[src/rtl/counter_seq_ctrl.sv]
// Run/stop sequencer for a WIDTH-bit up/down counter: loads a start value, counts a
// programmed number of terminal crossings, then pulses done. Exposes rco for cascading.
module counter_seq_ctrl #(
    parameter int WIDTH  = 4,
    parameter int WRAP_W = 4
) (
    input  logic              clk,
    input  logic              rst_n,
    input  logic              start,
    input  logic              stop,
    input  logic              pause,
    input  logic              up_dn,
    input  logic [WIDTH-1:0]  load_val,
    input  logic [WRAP_W-1:0] wraps,
    output logic [WIDTH-1:0]  count,
    output logic              rco,
    output logic [WRAP_W-1:0] wrap_cnt,
    output logic              busy,
    output logic              done
);

    // state | meaning
    // IDLE  | waiting for start; count and wrap_cnt hold
    // LOAD  | one cycle; count takes the latched load value
    // RUN   | stepping one per edge toward the terminal value
    // HOLD  | paused; count and wrap_cnt frozen
    // DONE  | one-cycle completion pulse
    typedef enum logic [2:0] {
        S_IDLE,
        S_LOAD,
        S_RUN,
        S_HOLD,
        S_DONE
    } state_t;

    state_t            state, state_d;
    logic [WIDTH-1:0]  count_d, load_q, term, step_val;
    logic [WRAP_W-1:0] wrap_d, wraps_q;
    logic              up_q, latch, at_term, last_wrap;

    assign term      = {WIDTH{up_q}};
    assign step_val  = up_q ? count + WIDTH'(1) : count - WIDTH'(1);
    assign at_term   = (count == term);
    assign last_wrap = (wraps_q != '0) && (wrap_cnt == wraps_q - WRAP_W'(1));

    always_comb begin
        state_d = state;
        count_d = count;
        wrap_d  = wrap_cnt;
        latch   = 1'b0;
        case (state)
            S_IDLE: begin
                if (start) begin
                    latch   = 1'b1;
                    state_d = S_LOAD;
                end
            end
            S_LOAD: begin
                if (stop) begin
                    state_d = S_IDLE;
                end else begin
                    count_d = load_q;
                    wrap_d  = '0;
                    state_d = S_RUN;
                end
            end
            // Releasing pause steps on the same edge so each HOLD cycle costs exactly one cycle.
            S_RUN, S_HOLD: begin
                if (stop) begin
                    state_d = S_IDLE;
                end else if (pause) begin
                    state_d = S_HOLD;
                end else begin
                    state_d = S_RUN;
                    if (at_term) begin
                        wrap_d = wrap_cnt + WRAP_W'(1);
                        if (last_wrap) begin
                            state_d = S_DONE;
                        end else begin
                            count_d = step_val;
                        end
                    end else begin
                        count_d = step_val;
                    end
                end
            end
            S_DONE: begin
                state_d = S_IDLE;
            end
            default: begin
                state_d = S_IDLE;
            end
        endcase
    end

    always_ff @(posedge clk or negedge rst_n) begin
        if (!rst_n) begin
            state    <= S_IDLE;
            count    <= '0;
            wrap_cnt <= '0;
        end else begin
            state    <= state_d;
            count    <= count_d;
            wrap_cnt <= wrap_d;
        end
    end

    always_ff @(posedge clk or negedge rst_n) begin
        if (!rst_n) begin
            up_q    <= 1'b0;
            load_q  <= '0;
            wraps_q <= '0;
        end else if (latch) begin
            up_q    <= up_dn;
            load_q  <= load_val;
            wraps_q <= wraps;
        end
    end

    assign rco  = (count == '1) || (count == '0);
    assign busy = (state != S_IDLE);
    assign done = (state == S_DONE);

endmodule

[config.mk]
export PLATFORM = asap7
export DESIGN_NAME = counter_seq_ctrl
export DESIGN_NICKNAME = d
export VERILOG_FILES = /design/src/rtl/counter_seq_ctrl.sv
export SDC_FILE = /design/constraint.sdc
export NUM_CORES = 1
export LEC_CHECK = 0
export BUFFER_PORTS_ARGS = -buffer_cell BUFx4_ASAP7_75t_R
export CORE_UTILIZATION = 39
export CORNER = TC
export DETAILED_ROUTE_END_ITERATION = 8
export GPL_ROUTABILITY_DRIVEN = 1
export PLACE_DENSITY_LB_ADDON = 0.05
export SKIP_CTS_REPAIR_TIMING = 1
export SLEW_MARGIN = 10
export SYNTH_ARGS = -nofsm -noshare
export SYNTH_HDL_FRONTEND = slang
export SYNTH_SLANG_ARGS = --single-unit
[constraint.sdc]
# times in ps, capacitances in fF
create_clock -name clk -period 325 [get_ports clk]
set_input_delay 0 -clock clk [delete_from_list [all_inputs] [get_ports clk]]
set_output_delay 0 -clock clk [all_outputs]
set_load 1 [all_outputs]
[asap7_excerpts/config.mk]
# Excerpt of asap7/config.mk
# The design's config.mk overrides what is set with ?=.
export DONT_USE_CELLS          = *x1p*_ASAP7* *xp*_ASAP7*
export DONT_USE_CELLS          += SDF* ICG*
export IO_PLACER_H             ?= M4
export IO_PLACER_V             ?= M5
export MIN_ROUTING_LAYER       ?= M2
export MIN_CLK_ROUTING_LAYER   ?= M4
export MAX_ROUTING_LAYER       ?= M7
[asap7_excerpts/tech.lef]
# Excerpt of asap7/lef/asap7_tech_1x_201209.lef
LAYER M2
  TYPE ROUTING ;
  DIRECTION HORIZONTAL ;
  WIDTH 0.018 ;
  PITCH 0.045 0.036 ;
END M2
LAYER M3
  TYPE ROUTING ;
  DIRECTION VERTICAL ;
  PITCH 0.036 ;
  WIDTH 0.018 ;
END M3
LAYER M4
  TYPE ROUTING ;
  DIRECTION HORIZONTAL ;
  PITCH 0.048 ;
  WIDTH 0.024 ;
END M4
LAYER M5
  TYPE ROUTING ;
  DIRECTION VERTICAL ;
  PITCH 0.048 ;
  WIDTH 0.024 ;
END M5
LAYER M6
  TYPE ROUTING ;
  DIRECTION HORIZONTAL ;
  PITCH 0.064 ;
  WIDTH 0.032 ;
END M6
LAYER M7
  TYPE ROUTING ;
  DIRECTION VERTICAL ;
  PITCH 0.064 ;
  WIDTH 0.032 ;
  TYPE ROUTING ;
  DIRECTION VERTICAL ;
END M7
# Excerpt of asap7/lef/asap7sc7p5t_28_R_1x_220121a.lef
SITE asap7sc7p5t
  CLASS CORE ;
  SIZE 0.054 BY 0.270 ;
END asap7sc7p5t
[asap7_excerpts/setRC.tcl]
# Excerpt of asap7/setRC.tcl
# Resistance in kohm and capacitance in fF, per um of wire. Final timing uses extracted values instead.
set_layer_rc -layer M2 -resistance 4.62311E-02 -capacitance 1.84542E-01
set_layer_rc -layer M3 -resistance 3.63251E-02 -capacitance 1.53955E-01
set_layer_rc -layer M4 -resistance 2.03083E-02 -capacitance 1.89434E-01
set_layer_rc -layer M5 -resistance 1.93005E-02 -capacitance 1.71593E-01
set_layer_rc -layer M6 -resistance 1.18619E-02 -capacitance 1.76146E-01
set_layer_rc -layer M7 -resistance 1.25311E-02 -capacitance 1.47030E-01
set_wire_rc -signal -resistance 3.23151E-02 -capacitance 1.73323E-01
set_wire_rc -clock -resistance 5.13971E-02 -capacitance 1.44549E-01
[asap7_excerpts/cells.lib]
/* Parts of the Liberty data used for synthesis and timing (excerpt, values as in the source).
   Cells: for some kinds of gate, the type with the most instances after synthesis of run 1. Some
   cells of the worst setup path after synthesis of run 1 are included. Some of that path's arcs
   have their delay table, with only the index points near the path's slews and loads. Of an arc's
   conditions, only those that set its delay on the path are kept. The other tables are samples, cut
   to their first index points. Units and nominal conditions, the same in each file, are given once.
   Everything else is left out. */
/* asap7/lib/NLDM/asap7sc7p5t_AO_RVT_TT_nldm_211120.lib.gz */
library (asap7sc7p5t_AO_RVT_TT_nldm_211120) {
  delay_model : table_lookup;
  capacitive_load_unit (1,ff);
  leakage_power_unit : "1pW";
  time_unit : "1ps";
  voltage_unit : "1V";
  nom_temperature : 25;
  nom_voltage : 0.7;
  operating_conditions (PVT_0P7V_25C) {
    process : 1;
    temperature : 25;
    voltage : 0.7;
  }
  lu_table_template (delay_template_7x7_x1) {
    variable_1 : input_net_transition;
    variable_2 : total_output_net_capacitance;
  }
  power_lut_template (power_template_7x7_x1) {
    variable_1 : input_transition_time;
    variable_2 : total_output_net_capacitance;
  }
  cell (AO21x1_ASAP7_75t_R) {
    area : 0.08748;
    leakage_power () {
      value : 121.333;
    }
    pin (Y) {
      direction : output;
      function : "(A1 * A2) + (B)";
      timing () {
        related_pin : "A2";
        timing_sense : positive_unate;
        timing_type : combinational;
        cell_rise (delay_template_7x7_x1) {
          index_1 ("20, 40");
          index_2 ("0.72, 1.44, 2.88");
          values ( \
            "21.2231, 24.5057, 30.5382", \
            "25.2341, 28.6033, 34.7902" \
          );
        }
      }
      internal_power () {
        related_pin : "B";
        when : "(!A1 * !A2)";
        rise_power (power_template_7x7_x1) {
          index_1 ("5, 10");
          index_2 ("0.72, 1.44, 2.88");
          values ( \
            "0.101072, 0.105126, 0.108445", \
            "0.096912, 0.100737, 0.104178" \
          );
        }
      }
    }
    pin (A1) {
      direction : input;
      capacitance : 0.556025;
      rise_capacitance : 0.556025;
      fall_capacitance : 0.547479;
    }
    pin (A2) {
      direction : input;
      capacitance : 0.57002;
      rise_capacitance : 0.57002;
      fall_capacitance : 0.56961;
    }
    pin (B) {
      direction : input;
      capacitance : 0.570737;
      rise_capacitance : 0.56451;
      fall_capacitance : 0.570737;
    }
  }
  cell (AO32x1_ASAP7_75t_R) {
    area : 0.11664;
    pin (Y) {
      direction : output;
      function : "(A1 * A2 * A3) + (B1 * B2)";
      timing () {
        related_pin : "B1";
        timing_sense : positive_unate;
        timing_type : combinational;
        when : "(A1 * A2 * !A3 * B2)";
        cell_rise (delay_template_7x7_x1) {
          index_1 ("10, 20");
          index_2 ("0.72, 1.44");
          values ( \
            "24.3975, 28.3548", \
            "27.4928, 31.416" \
          );
        }
      }
    }
    pin (A1) {
      direction : input;
      capacitance : 0.502399;
      rise_capacitance : 0.498511;
      fall_capacitance : 0.502399;
    }
    pin (A2) {
      direction : input;
      capacitance : 0.416872;
      rise_capacitance : 0.416872;
      fall_capacitance : 0.413182;
    }
    pin (A3) {
      direction : input;
      capacitance : 0.465327;
      rise_capacitance : 0.465327;
      fall_capacitance : 0.461051;
    }
    pin (B1) {
      direction : input;
      capacitance : 0.443051;
      rise_capacitance : 0.443051;
      fall_capacitance : 0.443037;
    }
    pin (B2) {
      direction : input;
      capacitance : 0.401133;
      rise_capacitance : 0.401133;
      fall_capacitance : 0.395474;
    }
  }
}
/* asap7/lib/NLDM/asap7sc7p5t_INVBUF_RVT_TT_nldm_220122.lib.gz */
library (asap7sc7p5t_INVBUF_RVT_TT_nldm_211120) {
  lu_table_template (delay_template_7x7_x1) {
    variable_1 : input_net_transition;
    variable_2 : total_output_net_capacitance;
  }
  cell (BUFx6f_ASAP7_75t_R) {
    area : 0.1458;
    pin (Y) {
      direction : output;
      function : "A";
      timing () {
        related_pin : "A";
        timing_sense : positive_unate;
        timing_type : combinational;
        cell_rise (delay_template_7x7_x1) {
          index_1 ("10, 20");
          index_2 ("2.88, 5.76");
          values ( \
            "16.4199, 18.8364", \
            "19.7255, 22.1322" \
          );
        }
      }
    }
    pin (A) {
      direction : input;
      capacitance : 1.20287;
      rise_capacitance : 1.20169;
      fall_capacitance : 1.20287;
    }
  }
  cell (INVx1_ASAP7_75t_R) {
    area : 0.04374;
    leakage_power () {
      value : 51.1588;
    }
    pin (Y) {
      direction : output;
      function : "!A";
    }
    pin (A) {
      direction : input;
      capacitance : 0.619928;
      rise_capacitance : 0.619928;
      fall_capacitance : 0.619647;
    }
  }
}
/* asap7/lib/NLDM/asap7sc7p5t_SEQ_RVT_TT_nldm_220123.lib */
library (asap7sc7p5t_SEQ_RVT_TT_nldm_220123) {
  lu_table_template (delay_template_7x7) {
    variable_1 : input_net_transition;
    variable_2 : total_output_net_capacitance;
  }
  power_lut_template (passive_power_template_7x1) {
    variable_1 : input_transition_time;
  }
  cell (DFFASRHQNx1_ASAP7_75t_R) {
    area : 0.37908;
    leakage_power () {
      value : 288.555;
    }
    pin (QN) {
      direction : output;
      function : "IQN";
      timing () {
        related_pin : "CLK";
        timing_sense : non_unate;
        timing_type : rising_edge;
        cell_rise (delay_template_7x7) {
          index_1 ("5, 10");
          index_2 ("2.88, 5.76, 11.52");
          values ( \
            "65.0016, 79.1087, 103.387", \
            "66.7304, 80.8384, 105.117" \
          );
        }
      }
    }
    pin (CLK) {
      direction : input;
      capacitance : 0.462899;
      rise_capacitance : 0.462899;
      fall_capacitance : 0.461096;
      internal_power () {
        when : "(!D * !RESETN * !SETN * !QN)";
        rise_power (passive_power_template_7x1) {
          index_1 ("5, 10");
          values ( \
            "0.267014, 0.264108" \
          );
        }
      }
    }
    pin (D) {
      direction : input;
      capacitance : 0.561679;
      rise_capacitance : 0.561679;
      fall_capacitance : 0.558755;
    }
    pin (RESETN) {
      direction : input;
      capacitance : 0.73979;
      rise_capacitance : 0.73979;
      fall_capacitance : 0.737324;
    }
    pin (SETN) {
      direction : input;
      capacitance : 1.07945;
      rise_capacitance : 1.07724;
      fall_capacitance : 1.07945;
    }
    ff (IQN,IQNN) {
      clear : "!SETN";
      clocked_on : "CLK";
      next_state : "!D";
      preset : "!RESETN";
    }
  }
}
/* asap7/lib/NLDM/asap7sc7p5t_SIMPLE_RVT_TT_nldm_211120.lib.gz */
library (asap7sc7p5t_SIMPLE_RVT_TT_nldm_211120) {
  lu_table_template (delay_template_7x7_x1) {
    variable_1 : input_net_transition;
    variable_2 : total_output_net_capacitance;
  }
  cell (AND3x2_ASAP7_75t_R) {
    area : 0.10206;
    pin (Y) {
      direction : output;
      function : "(A * B * C)";
      timing () {
        related_pin : "C";
        timing_sense : positive_unate;
        timing_type : combinational;
        cell_rise (delay_template_7x7_x1) {
          index_1 ("5, 10, 20, 40");
          index_2 ("1.44, 2.88");
          values ( \
            "28.4728, 32.6831", \
            "29.4697, 33.7003", \
            "31.2282, 35.4503", \
            "34.4081, 38.6783" \
          );
        }
      }
    }
    pin (A) {
      direction : input;
      capacitance : 0.590458;
      rise_capacitance : 0.589166;
      fall_capacitance : 0.590458;
    }
    pin (B) {
      direction : input;
      capacitance : 0.550805;
      rise_capacitance : 0.550805;
      fall_capacitance : 0.539369;
    }
    pin (C) {
      direction : input;
      capacitance : 0.584114;
      rise_capacitance : 0.584114;
      fall_capacitance : 0.571866;
    }
  }
  cell (AND4x1_ASAP7_75t_R) {
    area : 0.10206;
    pin (Y) {
      direction : output;
      function : "(A * B * C * D)";
      timing () {
        related_pin : "C";
        timing_sense : positive_unate;
        timing_type : combinational;
        cell_rise (delay_template_7x7_x1) {
          index_1 ("40, 80, 160");
          index_2 ("0.72, 1.44");
          values ( \
            "35.315, 39.5005", \
            "40.4174, 44.717", \
            "48.2409, 52.7504" \
          );
        }
      }
    }
    pin (A) {
      direction : input;
      capacitance : 0.59462;
      rise_capacitance : 0.593463;
      fall_capacitance : 0.59462;
    }
    pin (B) {
      direction : input;
      capacitance : 0.552521;
      rise_capacitance : 0.552521;
      fall_capacitance : 0.541169;
    }
    pin (C) {
      direction : input;
      capacitance : 0.549304;
      rise_capacitance : 0.549304;
      fall_capacitance : 0.53609;
    }
    pin (D) {
      direction : input;
      capacitance : 0.567779;
      rise_capacitance : 0.567779;
      fall_capacitance : 0.554802;
    }
  }
  cell (AND5x2_ASAP7_75t_R) {
    area : 0.2916;
    pin (Y) {
      direction : output;
      function : "(A * B * C * D * E)";
      timing () {
        related_pin : "E";
        timing_sense : positive_unate;
        timing_type : combinational;
        cell_rise (delay_template_7x7_x1) {
          index_1 ("10, 20");
          index_2 ("5.76, 11.52, 23.04");
          values ( \
            "50.8171, 63.9418, 87.6989", \
            "52.7088, 65.8344, 89.598" \
          );
        }
      }
    }
    pin (A) {
      direction : input;
      capacitance : 0.997415;
      rise_capacitance : 0.99156;
      fall_capacitance : 0.997415;
    }
    pin (B) {
      direction : input;
      capacitance : 0.948971;
      rise_capacitance : 0.948971;
      fall_capacitance : 0.914831;
    }
    pin (C) {
      direction : input;
      capacitance : 0.977818;
      rise_capacitance : 0.977818;
      fall_capacitance : 0.94302;
    }
    pin (D) {
      direction : input;
      capacitance : 0.947618;
      rise_capacitance : 0.947618;
      fall_capacitance : 0.90668;
    }
    pin (E) {
      direction : input;
      capacitance : 0.934934;
      rise_capacitance : 0.934934;
      fall_capacitance : 0.895598;
    }
  }
}
**After elaboration in Yosys (flattened, before gate mapping)**

Cells that the tools add are included.
W data, S select, Z words.

- Equality and inequality tests: 13
- Mux-type cells: 21
- Add/subtract/negate cells: 4
- Reduce and logical (&&, ||, !) cells: 10

Operators with widths:

| cell | count |
|---|---|
| $mux W4 | 10 |
| $pmux W4 S2 | 2 |
| $mux W3 | 5 |
| $ne A2 B2 Y1 const B | 5 |
| $reduce_and A5 Y1 | 2 |
| $pmux W3 S3 | 1 |
| $add A4 B1 Y4 const B | 2 |
| $eq A4 B4 Y1 | 2 |
| $sub A4 B1 Y4 const B | 2 |
| $eq A3 B2 Y1 const B | 2 |
| $eq A4 B4 Y1 const B | 1 |
| $logic_not A4 Y1 | 1 |
| $reduce_bool A4 Y1 | 1 |
| $eq A3 B1 Y1 const B | 1 |
| $eq A3 B3 Y1 const B | 1 |
| $logic_not A3 Y1 | 1 |
| $ne A3 B3 Y1 const B | 1 |
| $reduce_bool A3 Y1 | 1 |
| $mux W1 | 2 |
| $mux W2 | 1 |
| $reduce_bool A2 Y1 | 1 |
| $reduce_or A2 Y1 | 1 |
| $logic_and A1 B1 Y1 | 1 |
| $logic_or A1 B1 Y1 | 1 |

- Input port bits: 14
- Logic and storage cells: 54
- Output and inout bits: 11
- Bits in registers: 20

**Logic depth before layout (Yosys ltp)**

Gate-level depths: netlist of run 1.

- Word-level depth: 8
- Depth in mapped cells: 7
- Gate-level depth less buffers: 6

**Worst setup path after synthesis of run 1**

OpenSTA, ideal clock, no wires.

- Kind: flip-flop to flip-flop
- From: reg count[1]
- To: reg wrap_cnt[3]
- Buffers on the path: 1
- Setup time: 19.9 ps
- Cell stages (with the launch flop): 7
- Setup slack: 50.9 ps
- Arrival time: 254.2 ps
- Path through: DFFASRHQNx1 AND4x1 AO32x1 BUFx6f AND5x2 AO21x1 AND3x2

- Word-level cells in the longest chain between the ends: 3

RTL lines:

| element | RTL line | source |
|---|---|---|
| start, declared | 15 | `output logic [WIDTH-1:0] count,` |
| start signal, assigned | 103 | `count <= count_d;` |
| $eq A4 B4 Y1 | 43 | `assign at_term = (count == term);` |
| $ne A2 B2 Y1 (no line) | - |  |
| $reduce_and A5 Y1 (no line) | - |  |
| end signal, assigned | 104 | `wrap_cnt <= wrap_d;` |
| end, declared | 17 | `output logic [WRAP_W-1:0] wrap_cnt,` |

Every way passes these cells.
A chain may end at the register's enable or synchronous reset.

**Worst setup path after layout of run 1**

- From: reg state[1]
- To: reg count[3]

- Word-level cells in the longest chain between the ends: 4
- Elaborated cells between the ends (all ways): 11
- Those cells by class: eq/ne: 7; mux: 1; reduce/logical: 3

RTL lines:

| element | RTL line | source |
|---|---|---|
| start, declared | 36 | `state_t state, state_d;` |
| start signal, assigned | 102 | `state <= state_d;` |
| $eq A3 B2 Y1 | 51 | `case (state)` |
| $reduce_or A2 Y1 | 51 |  |
| $ne A3 B3 Y1 (no line) (tied with other cells) | - |  |
| $reduce_and A5 Y1 (no line) | - |  |

Parallel ways exist; a longest one is shown, timed or not.

**Cells and area after synthesis of run 1, for the excerpt's cell types**

Instances and area:

| cell | count | area of all instances (um^2) |
|---|---|---|
| DFFASRHQNx1 | 20 | 7.582 |
| INVx1 | 15 | 0.656 |
| AO21x1 | 12 | 1.050 |
| AND4x1 | 4 | 0.408 |
| BUFx6f | 3 | 0.437 |
| AO32x1 | 3 | 0.350 |
| AND5x2 | 1 | 0.292 |
| AND3x2 | 1 | 0.102 |
| other types (32) | 86 | 9.827 |
| all cells | 145 | 20.704 |

**Slew, load and delay along the worst setup path after synthesis of run 1**

OpenSTA, ideal clock, no wires.

- Kind: flip-flop to flip-flop
- Clock arrival at the launching flip-flop: 0.0 ps

Arcs:

| cell | arc | edge in and out | input slew (ps) | fanout | output load (fF) | arc delay (ps) |
|---|---|---|---|---|---|---|
| DFFASRHQNx1 | CLK to QN | rise to rise | 0.0 | 6 | 4.40 | 70.7 |
| AND4x1 | C to Y | rise to rise | 51.9 | 2 | 1.01 | 38.5 |
| AO32x1 | B1 to Y | rise to rise | 17.9 | 1 | 1.20 | 29.5 |
| BUFx6f | A to Y | rise to rise | 19.1 | 6 | 5.26 | 21.4 |
| AND5x2 | E to Y | rise to rise | 12.2 | 3 | 3.28 | 45.6 |
| AO21x1 | A2 to Y | rise to rise | 24.8 | 1 | 0.58 | 21.6 |
| AND3x2 | C to Y | rise to rise | 10.2 | 1 | 0.56 | 26.9 |

- Arrival time: 254.2 ps
- Required time: 305.1 ps
- Setup slack: 50.9 ps

==> impl_results.md, run 1 <==
* Placement Rows at 26
* Area of the multi-input gates at 11.56 µm²
* Longest Clk Path Bufs at 2
* Num ports at 25
* Clock skew at 4.457 ps
* Cell variety after synth at 40
* CP Max Fanout at 8
* Crit share post-route at 87.66%
* PD cells at 11800 nW/µm²
* # fillers at 292
* Post-DRT Antenna Nets at 0
* Worst setup startpoint: state[1]$_DFFE_PN0P_
* N_diodes at 0
* Seq cells post-synth at 20
* Crit path DAT at 314 ps
* Root Driver: BUFx2
* All-Layer GR Usage at 6.250%
* Cell family with most CP delay: simple AND/OR/NAND/NOR gates
* Hold Vio Cnt, Final at 0
* Die ar. at 86.23 µm²
* CP peak stage delay at 84 ps
* Core area at 50.80 µm²
* Syn Inst Count at 145
* RSZ-0062 raised after global routing: false
* R2r startpoint: state[1]$_DFFE_PN0P_
* Post-synthesis sequential area ratio at 36.62%
* Synthesized area per cell at 0.1428 µm²
* DRC viols at 0
* First-pass GRT wire length at 690 µm
* Setup crit end kind: flip-flop
* Crit path to: count[3]$_DFFE_PN0P_
* Wire length per cell at 1.594 µm
* Gpl congestion at 0.5270
* CP bufs+invs at 1
* Slowest-stage cell, CP: DFFASRHQNx1
* Crit-path cells: INVx1 -> OR4x1 -> AND2x2 -> AO31x2 -> OAI22x1
* Worst Hold Class: in -> reg
* Peak supply drop at 2.004 mV
* Req. time, crit path at 354 ps
* Initial drt markers at 39
* Post-DR vias/cell at 6.045
* # port buffers at 24
* Final min period at 284.9 ps
* Ys Warns at 1
* Max Cap Viol at 0
* DR vias at 1608
* Reg2reg end: count[3]$_DFFE_PN0P_
* Total chip power at 321.2 µW
* Final Setup Violations at 0
* Worst-path clk slew at 38 ps
* Worst setup SP type: flip-flop
* Total gr overflow at 0
* Die X at 9.286 µm
* Max Clock Freq at 3510 MHz
* Die H at 9.286 µm
* Slew HR at 71.73%
* Num CTS Buffers at 3
* # nets final at 230
* Initial Util at 40.76%
* Area occupied by registers at 7.582 µm²
* Ratio of cells with drive above 1 in the final layout at 41.59%
* Drt pass-1 iters at 2
* Worst-Margin Slew at 90.47 ps
* Post-DP HPWL at 325.9 µm
* H-tree depth at 1
* Worst Path Class, Setup: reg -> reg
* Status: complete, no violations
* Vias in the first global route at 1443
* Leakage power at 0.01928 µW
* Synthesized area at 20.70 µm²
* TNS Setup at 0 ps
* CTS tree: done
* Max Slew Vio Count at 0
* Number of cells on the critical path at 5
* Worst reg-to-reg path cell count at 5
* Area Overhead vs Synth at 31.48%
* Flop2flop setup slack at 40 ps
* Worst skew pair latency at 48 ps
* Routed wire length at 424 µm
* CTS sink count at 20
* Pin count of the biggest net entering global routing at 21
[registers in the layout, summed over array words and instances (netlist names)]
| signal | flops |
|---|---|
| count | 4 |
| load_q | 4 |
| state | 3 |
| up_q | 1 |
| wrap_cnt | 4 |
| wraps_q | 4 |
[stage by stage]
step	cell area [µm²]	setup WS [ps]	util [%]	hold slack, ps	std cells
after floorplan	21.53	50.93	-	-21.16	164
after global placement	25.11	41.68	49.43	11.03	237
after detailed placement	25.11	43.60	49.43	11.22	237
after CTS	25.40	40.93	50.00	-48.69	241
after global routing	27.22	29.50	53.59	4.963	266
final	27.22	40.12	53.59	6.600	266
[worst min path at each step]
| stage | start | to | cells past startpoint |
|---|---|---|---|
| after global placement | rst_n | wrap_cnt[0]$_DFFE_PN0P_ | 1 |
| after detailed placement | rst_n | wrap_cnt[0]$_DFFE_PN0P_ | 1 |
| after global routing | wraps[3] | wraps_q[3]$_DFFE_PN0P_ | 4 |
| after floorplan | rst_n | count[0]$_DFFE_PN0P_ | 0 |
| after CTS | rst_n | wrap_cnt[0]$_DFFE_PN0P_ | 1 |
| final | wraps[3] | wraps_q[3]$_DFFE_PN0P_ | 4 |
[routing by layer]
metal | share of wire [%] | routed length, µm | global-route usage [%] | vias up
M7 | 0 | 0 | 0 | -
M6 | 0 | 0 | 0 | 0
M5 | 3.3 | 14 | 1.972 | 0
M4 | 7.1 | 30 | 1.936 | 18
M3 | 52 | 220 | 13.25 | 77
M2 | 38 | 159 | 13.09 | 885
M1 | - | - | - | 628
[synth_stat cells]
cell,n,area (µm²)
OAI21x1,2,0.2333
AND3x1,8,0.6998
AOI22x1,2,0.2916
INVx2,2,0.1166
AOI211x1,1,0.1750
OR2x2,1,0.08748
BUFx2,3,0.2187
NOR2x1,12,1.050
TIEHIx1,1,0.04374
OA211x2,1,0.1166
XNOR2x1,1,0.1750
AO31x2,1,0.2333
DFFASRHQNx1,20,7.582
OA21x2,2,0.2041
OR4x2,1,0.1166
XOR2x2,3,0.4811
AND3x4,1,0.2041
AO21x1,12,1.050
BUFx3,1,0.08748
OAI22x1,2,0.2916
NAND2x1,3,0.2624
AND4x1,4,0.4082
OA22x2,1,0.1458
XNOR2x2,3,0.4811
AND4x2,2,0.2333
FAx1,1,0.2041
AND3x2,1,0.1021
NOR3x1,1,0.1604
OR4x1,4,0.4082
NAND3x1,2,0.3208
AND2x2,9,0.7873
AO221x1,2,0.2916
OA31x2,3,0.6561
AOI21x1,4,0.4666
BUFx6f,3,0.4374
AO32x1,3,0.3499
OR3x1,4,0.3499
AND5x2,1,0.2916
AND5x1,2,0.2333
INVx1,15,0.6561
[cells by family (layout without fill, tap and decap cells)]
kind of cell / count (synthesis) / in the layout / synth area share (%)
simple gates: 56 / 56 / 27.61
compound gates: 36 / 36 / 21.76
buf+inv: 24 / 74 / 7.324
flops: 20 / 20 / 36.62
xor+xnor: 7 / 7 / 5.493
fa+ha+maj: 1 / 1 / 0.9859
other cells: 1 / 20 / 0.2113
[power breakdown]
part           switching, µW  leakage (µW)  internal (µW)
sequential              21.0       0.00326           83.5
combinational           88.9        0.0157           92.3
clock                   24.7      0.000281           10.9
total                    134        0.0193            187
[cell type report]
class                           instances  share of cell area [%]
Tie cell                               20                   3.214
Tap cell                               52                   5.570
Timing Repair Buffer                   53                   16.98
Clock inverter                          1                  0.2678
Inverter                               17                   2.839
Sequential cell                        20                   27.85
Multi-Input combinational cell        100                   42.47
Clock buffer                            3                  0.8034
[worst register-to-register path, delay by kind of cell (launching register included)]
kind	cells	stage delay (ps)
AND/OR/NAND/NOR	2	112
flip-flops	1	84
AO/OA/AOI/OAI	2	37
buffers and inverters	1	33
[cell usage in the layout, fill, tap and decap left out, drive strengths merged]
cell and instances:
AND2 9, AND3 10, AND4 6, AND5 3, AO21 12, AO221 2
AO31 1, AO32 3, AOI21 4, AOI211 1, AOI22 2, BUF 56
DFFASRHQN 20, FA 1, INV 18, NAND2 3, NAND3 2, NOR2 12
NOR3 1, OA21 2, OA211 1, OA22 1, OA31 3, OAI21 2
OAI22 2, OR2 1, OR3 4, OR4 5, TIEHI 20, XNOR2 4
XOR2 3
No activity file was read; power rests on OpenSTA's default activity.
==> run 2: changes to the inputs <==
MAX_ROUTING_LAYER = M5   (was unset)
==> impl_results.md, run 2 (synthesis results as in run 1) <==
* Post-DP HPWL at 329.4 µm
* Total gr overflow at 0
* Status: complete, no violations
* Worst skew pair latency at 48 ps
* Final Setup Violations at 0
* Setup crit end kind: flip-flop
* CTS tree: done
* Worst-path clk slew at 39 ps
* Peak supply drop at 2.111 mV
* Worst-Margin Slew at 92.04 ps
* Hold slack at 5.568 ps
* Worst Hold Class: in -> reg
* Die X at 9.286 µm
* Post-DRT Antenna Nets at 0
* Post-DR vias/cell at 6.102
* TNS Setup at 0 ps
* # nets final at 230
* Flop2flop setup slack at 38 ps
* Max Clock Freq at 3480 MHz
* Root Driver: BUFx2
* Pin count of the biggest net entering global routing at 21
* Crit share post-route at 88.41%
* Final min period at 287.3 ps
* DR vias at 1623
* Area Overhead vs Synth at 31.48%
* Placement Rows at 26
* Req. time, crit path at 357 ps
* Most common cell after layout, fill and taps aside: BUFx2
* Max Slew Vio Count at 0
* Drt pass-1 iters at 4
* Hold Vio Cnt, Final at 0
* PD cells at 11820 nW/µm²
* Die H at 9.286 µm
* Worst setup SP type: flip-flop
* # port buffers at 24
* DRC viols at 0
* First-pass GRT wire length at 697 µm
* N_diodes at 0
* Die ar. at 86.23 µm²
* Core area at 50.80 µm²
* Longest Clk Path Bufs at 2
* H-tree depth at 1
* RSZ-0062 raised after global routing: false
* Wire length per cell at 1.594 µm
* Num ports at 25
* Leakage power at 0.01928 µW
* Num CTS Buffers at 3
* Routed wire length at 424 µm
* All-Layer GR Usage at 8.167%
* Ratio of cells with drive above 1 in the final layout at 41.59%
* Slew HR at 71.24%
* Initial Util at 40.76%
* Vias in the first global route at 1471
* CP Max Fanout at 8
* Worst Path Class, Setup: reg -> reg
* Max Cap Viol at 0
* Gpl congestion at 0.5892
* CTS sink count at 20
* Initial drt markers at 28
* Crit path DAT at 320 ps
* Most frequent cells in the layout: BUFx2, BUFx4, DFFASRHQNx1, TIEHIx1, INVx1
* Clock skew at 4.260 ps
==> run 2: where the power goes <==
group          switching, µW  leakage, µW  total (µW)  internal (µW)
sequential              21.0      0.00326         105           83.5
combinational           88.9       0.0157         181           92.3
clock                   25.1     0.000281        36.0           10.9
==> run 2: cell type report <==
type	instances	area [µm²]
clock buffers	3	0.2187
clock inverters	1	0.07290
fillers	284	23.58
inverters	17	0.7727
multi-input cells	100	11.56
flip-flops and latches	20	7.582
well taps	52	1.516
tie cells	20	0.8748
repair buffers	53	4.622
==> run 2: metal layers <==
metal	wire, µm	global-route usage, %	vias to the layer above
M7	0	-	-
M6	0	-	0
M5	19	2.465	0
M4	31	2.125	19
M3	214	12.78	87
M2	158	13.17	889
M1	-	-	628
==> run 2: final timing paths <==
path                                      start  cells past startpoint                 endpoint
max                        state[1]$_DFFE_PN0P_                      5     count[0]$_DFFE_PN0P_
min                                    wraps[3]                      4   wraps_q[3]$_DFFE_PN0P_
max reg2reg                state[1]$_DFFE_PN0P_                      5     count[0]$_DFFE_PN0P_
min reg2reg                count[3]$_DFFE_PN0P_                      1     count[3]$_DFFE_PN0P_
max in group asynchronous                 rst_n                      4         up_q$_DFFE_PN0P_
min in group asynchronous                 rst_n                      4  wrap_cnt[0]$_DFFE_PN0P_
==> run 2: stage by stage <==
stage | power, µW | std cells | instance area (µm²) | worst slack (ps) | util (%)
floorplan | 248.1 | 164 | 21.53 | 50.93 | -
global placement | 282.4 | 237 | 25.11 | 41.72 | 49.43
detailed placement | 283.0 | 237 | 25.11 | 41.33 | 49.43
CTS | 318.5 | 241 | 25.40 | 40.42 | 50.00
global route | 334.1 | 266 | 27.22 | 29.26 | 53.59
finish | 321.7 | 266 | 27.22 | 37.66 | 53.59
==> run 2: worst max-delay path, cell delays in order (launching register included) <==
cell and delay (ps):
DFFASRHQNx1 84, INVx1 33, OR4x1 71, AND2x2 40, OAI21x1 13, AND4x1 29
==> run 3: changes to the inputs <==
RECOVER_POWER = 100   (was unset)
==> impl_results.md, run 3 (synthesis results as in run 1) <==
* Status: complete, no violations
* Max Slew Vio Count at 0
* Area Overhead vs Synth at 29.72%
* DP Area at 25.11 µm²
* CP peak stage delay at 66 ps
* PD cells at 11790 nW/µm²
* # port buffers at 24
* CTS tree: done
* Routed wire length at 422 µm
* Final WS setup at 36.81 ps
* Die X at 9.286 µm
* # nets final at 230
* Final min period at 288.2 ps
* Num CTS Buffers at 3
* Slowest-stage cell, CP: DFFASRHQNx1
* Final Setup Violations at 0
* Initial drt markers at 40
* Initial Util at 40.76%
* DR vias at 1616
* Post-DP HPWL at 329.4 µm
* Post-DR vias/cell at 6.075
* Core area at 50.80 µm²
* Non-Filler Instances at 266
* Clock skew at 3.966 ps
* Leakage power at 0.01884 µW
* Gpl congestion at 0.5892
* Max Cap Viol at 0
* Vias in the first global route at 1471
* Most frequent cells in the layout: BUFx2, BUFx4, DFFASRHQNx1, TIEHIx1, INVx1
* Die H at 9.286 µm
* Req. time, crit path at 358 ps
* Max Clock Freq at 3470 MHz
* Post-DRT Antenna Nets at 0
* Peak supply drop at 2.079 mV
* CTS sink count at 20
* DRC viols at 0
* Worst Path Class, Setup: reg -> reg
* CP Max Fanout at 7
* Crit share post-route at 88.67%
* All-Layer GR Usage at 8.167%
* Hold Vio Cnt, Final at 0
* TNS Setup at 0 ps
* Final Instance Area at 26.86 µm²
* Place WS at 41.33 ps
* Cells after DPL at 237
* Ratio of cells with drive above 1 in the final layout at 39.72%
* Placement Rows at 26
* CP bufs+invs at 1
* Worst-path clk slew at 39 ps
* First-pass GRT wire length at 697 µm
* Setup crit end kind: flip-flop
* Worst setup SP type: flip-flop
* RSZ-0062 raised after global routing: false
* Crit path DAT at 321 ps
* Cell family with most CP delay: simple AND/OR/NAND/NOR gates
* Drt pass-1 iters at 4
* Longest Clk Path Bufs at 2
* Num ports at 25
* Worst skew pair latency at 48 ps
* Slew HR at 71.15%
* H-tree depth at 1
* Total gr overflow at 0
* Die ar. at 86.23 µm²
* Pin count of the biggest net entering global routing at 21
* Worst-Margin Slew at 92.31 ps
* Most common cell after layout, fill and taps aside: BUFx2
* Worst Hold Class: in -> reg
* Crit-path cells: BUFx2 -> NOR2x1 -> AO32x1 -> AND5x1 -> AO21x1 -> AND3x2
* Root Driver: BUFx2
* Wire length per cell at 1.586 µm
* N_diodes at 0
## run 3: cell count changes in the layout (fill, tap and decap cells not counted)
| cell | delta |
|---|---|
| INVx2 | -2 |
| BUFx3 | -3 |
| AND3x4 | -1 |
| AND3x1 | +1 |
| AND5x1 | +1 |
| INVx1 | +2 |
| BUFx2 | +3 |
| AND5x2 | -1 |
## run 3: tightest hold or removal path, delay by kind of cell
| kind | cells | cell delay, ps |
|---|---|---|
| AOI/OAI and AO/OA | 1 | 19 |
| buffers and inverters | 3 | 56 |
## run 3: cell type report
cell class              count  area, µm²
clock buffers               3     0.2187
inverters                  17     0.7436
tie cells                  20     0.8748
multi-input cells         100      11.27
flip-flops and latches     20      7.582
repair buffers             53      4.578
well taps                  52      1.516
fillers                   289      23.94
clock inverters             1    0.07290
## run 3: metrics by stage
step                hold slack (ps)  utilization, %  power [µW]
floorplan                    -21.16               -       248.1
global placement              11.03           49.43       282.4
detailed placement            10.93           49.43       283.0
CTS                          -49.19           50.00       318.5
global route                  4.207           52.87       329.4
finish                        5.582           52.87       316.5
## run 3: power breakdown
group / internal (µW) / switching [µW] / total (µW)
combinational: 89.3 / 87.2 / 177
sequential: 83.5 / 20.7 / 104
clock: 10.9 / 24.9 / 35.8
## run 3: final timing paths
check / to / from / cells after the start / slack (ps)
max in group asynchronous: up_q$_DFFE_PN0P_ / rst_n / 4 / 289
worst max-delay path: wrap_cnt[3]$_DFFE_PN0P_ / count[0]$_DFFE_PN0P_ / 6 / 37
min in group asynchronous: wrap_cnt[0]$_DFFE_PN0P_ / rst_n / 4 / 8
worst min register to register: count[3]$_DFFE_PN0P_ / count[3]$_DFFE_PN0P_ / 1 / 61
worst min-delay path: load_q[3]$_DFFE_PN0P_ / load_val[3] / 4 / 6
worst max register to register: wrap_cnt[3]$_DFFE_PN0P_ / count[0]$_DFFE_PN0P_ / 6 / 37
## run 3: metal layers
| metal | vias up | share of wire (%) | routed length [µm] | track usage, % |
|---|---|---|---|---|
| M7 | - | 0 | 0 | - |
| M6 | 0 | 0 | 0 | - |
| M5 | 0 | 4.5 | 19 | 2.465 |
| M4 | 21 | 6.6 | 28 | 2.125 |
| M3 | 82 | 50 | 213 | 12.78 |
| M2 | 885 | 38 | 161 | 13.17 |
| M1 | 628 | - | - | - |
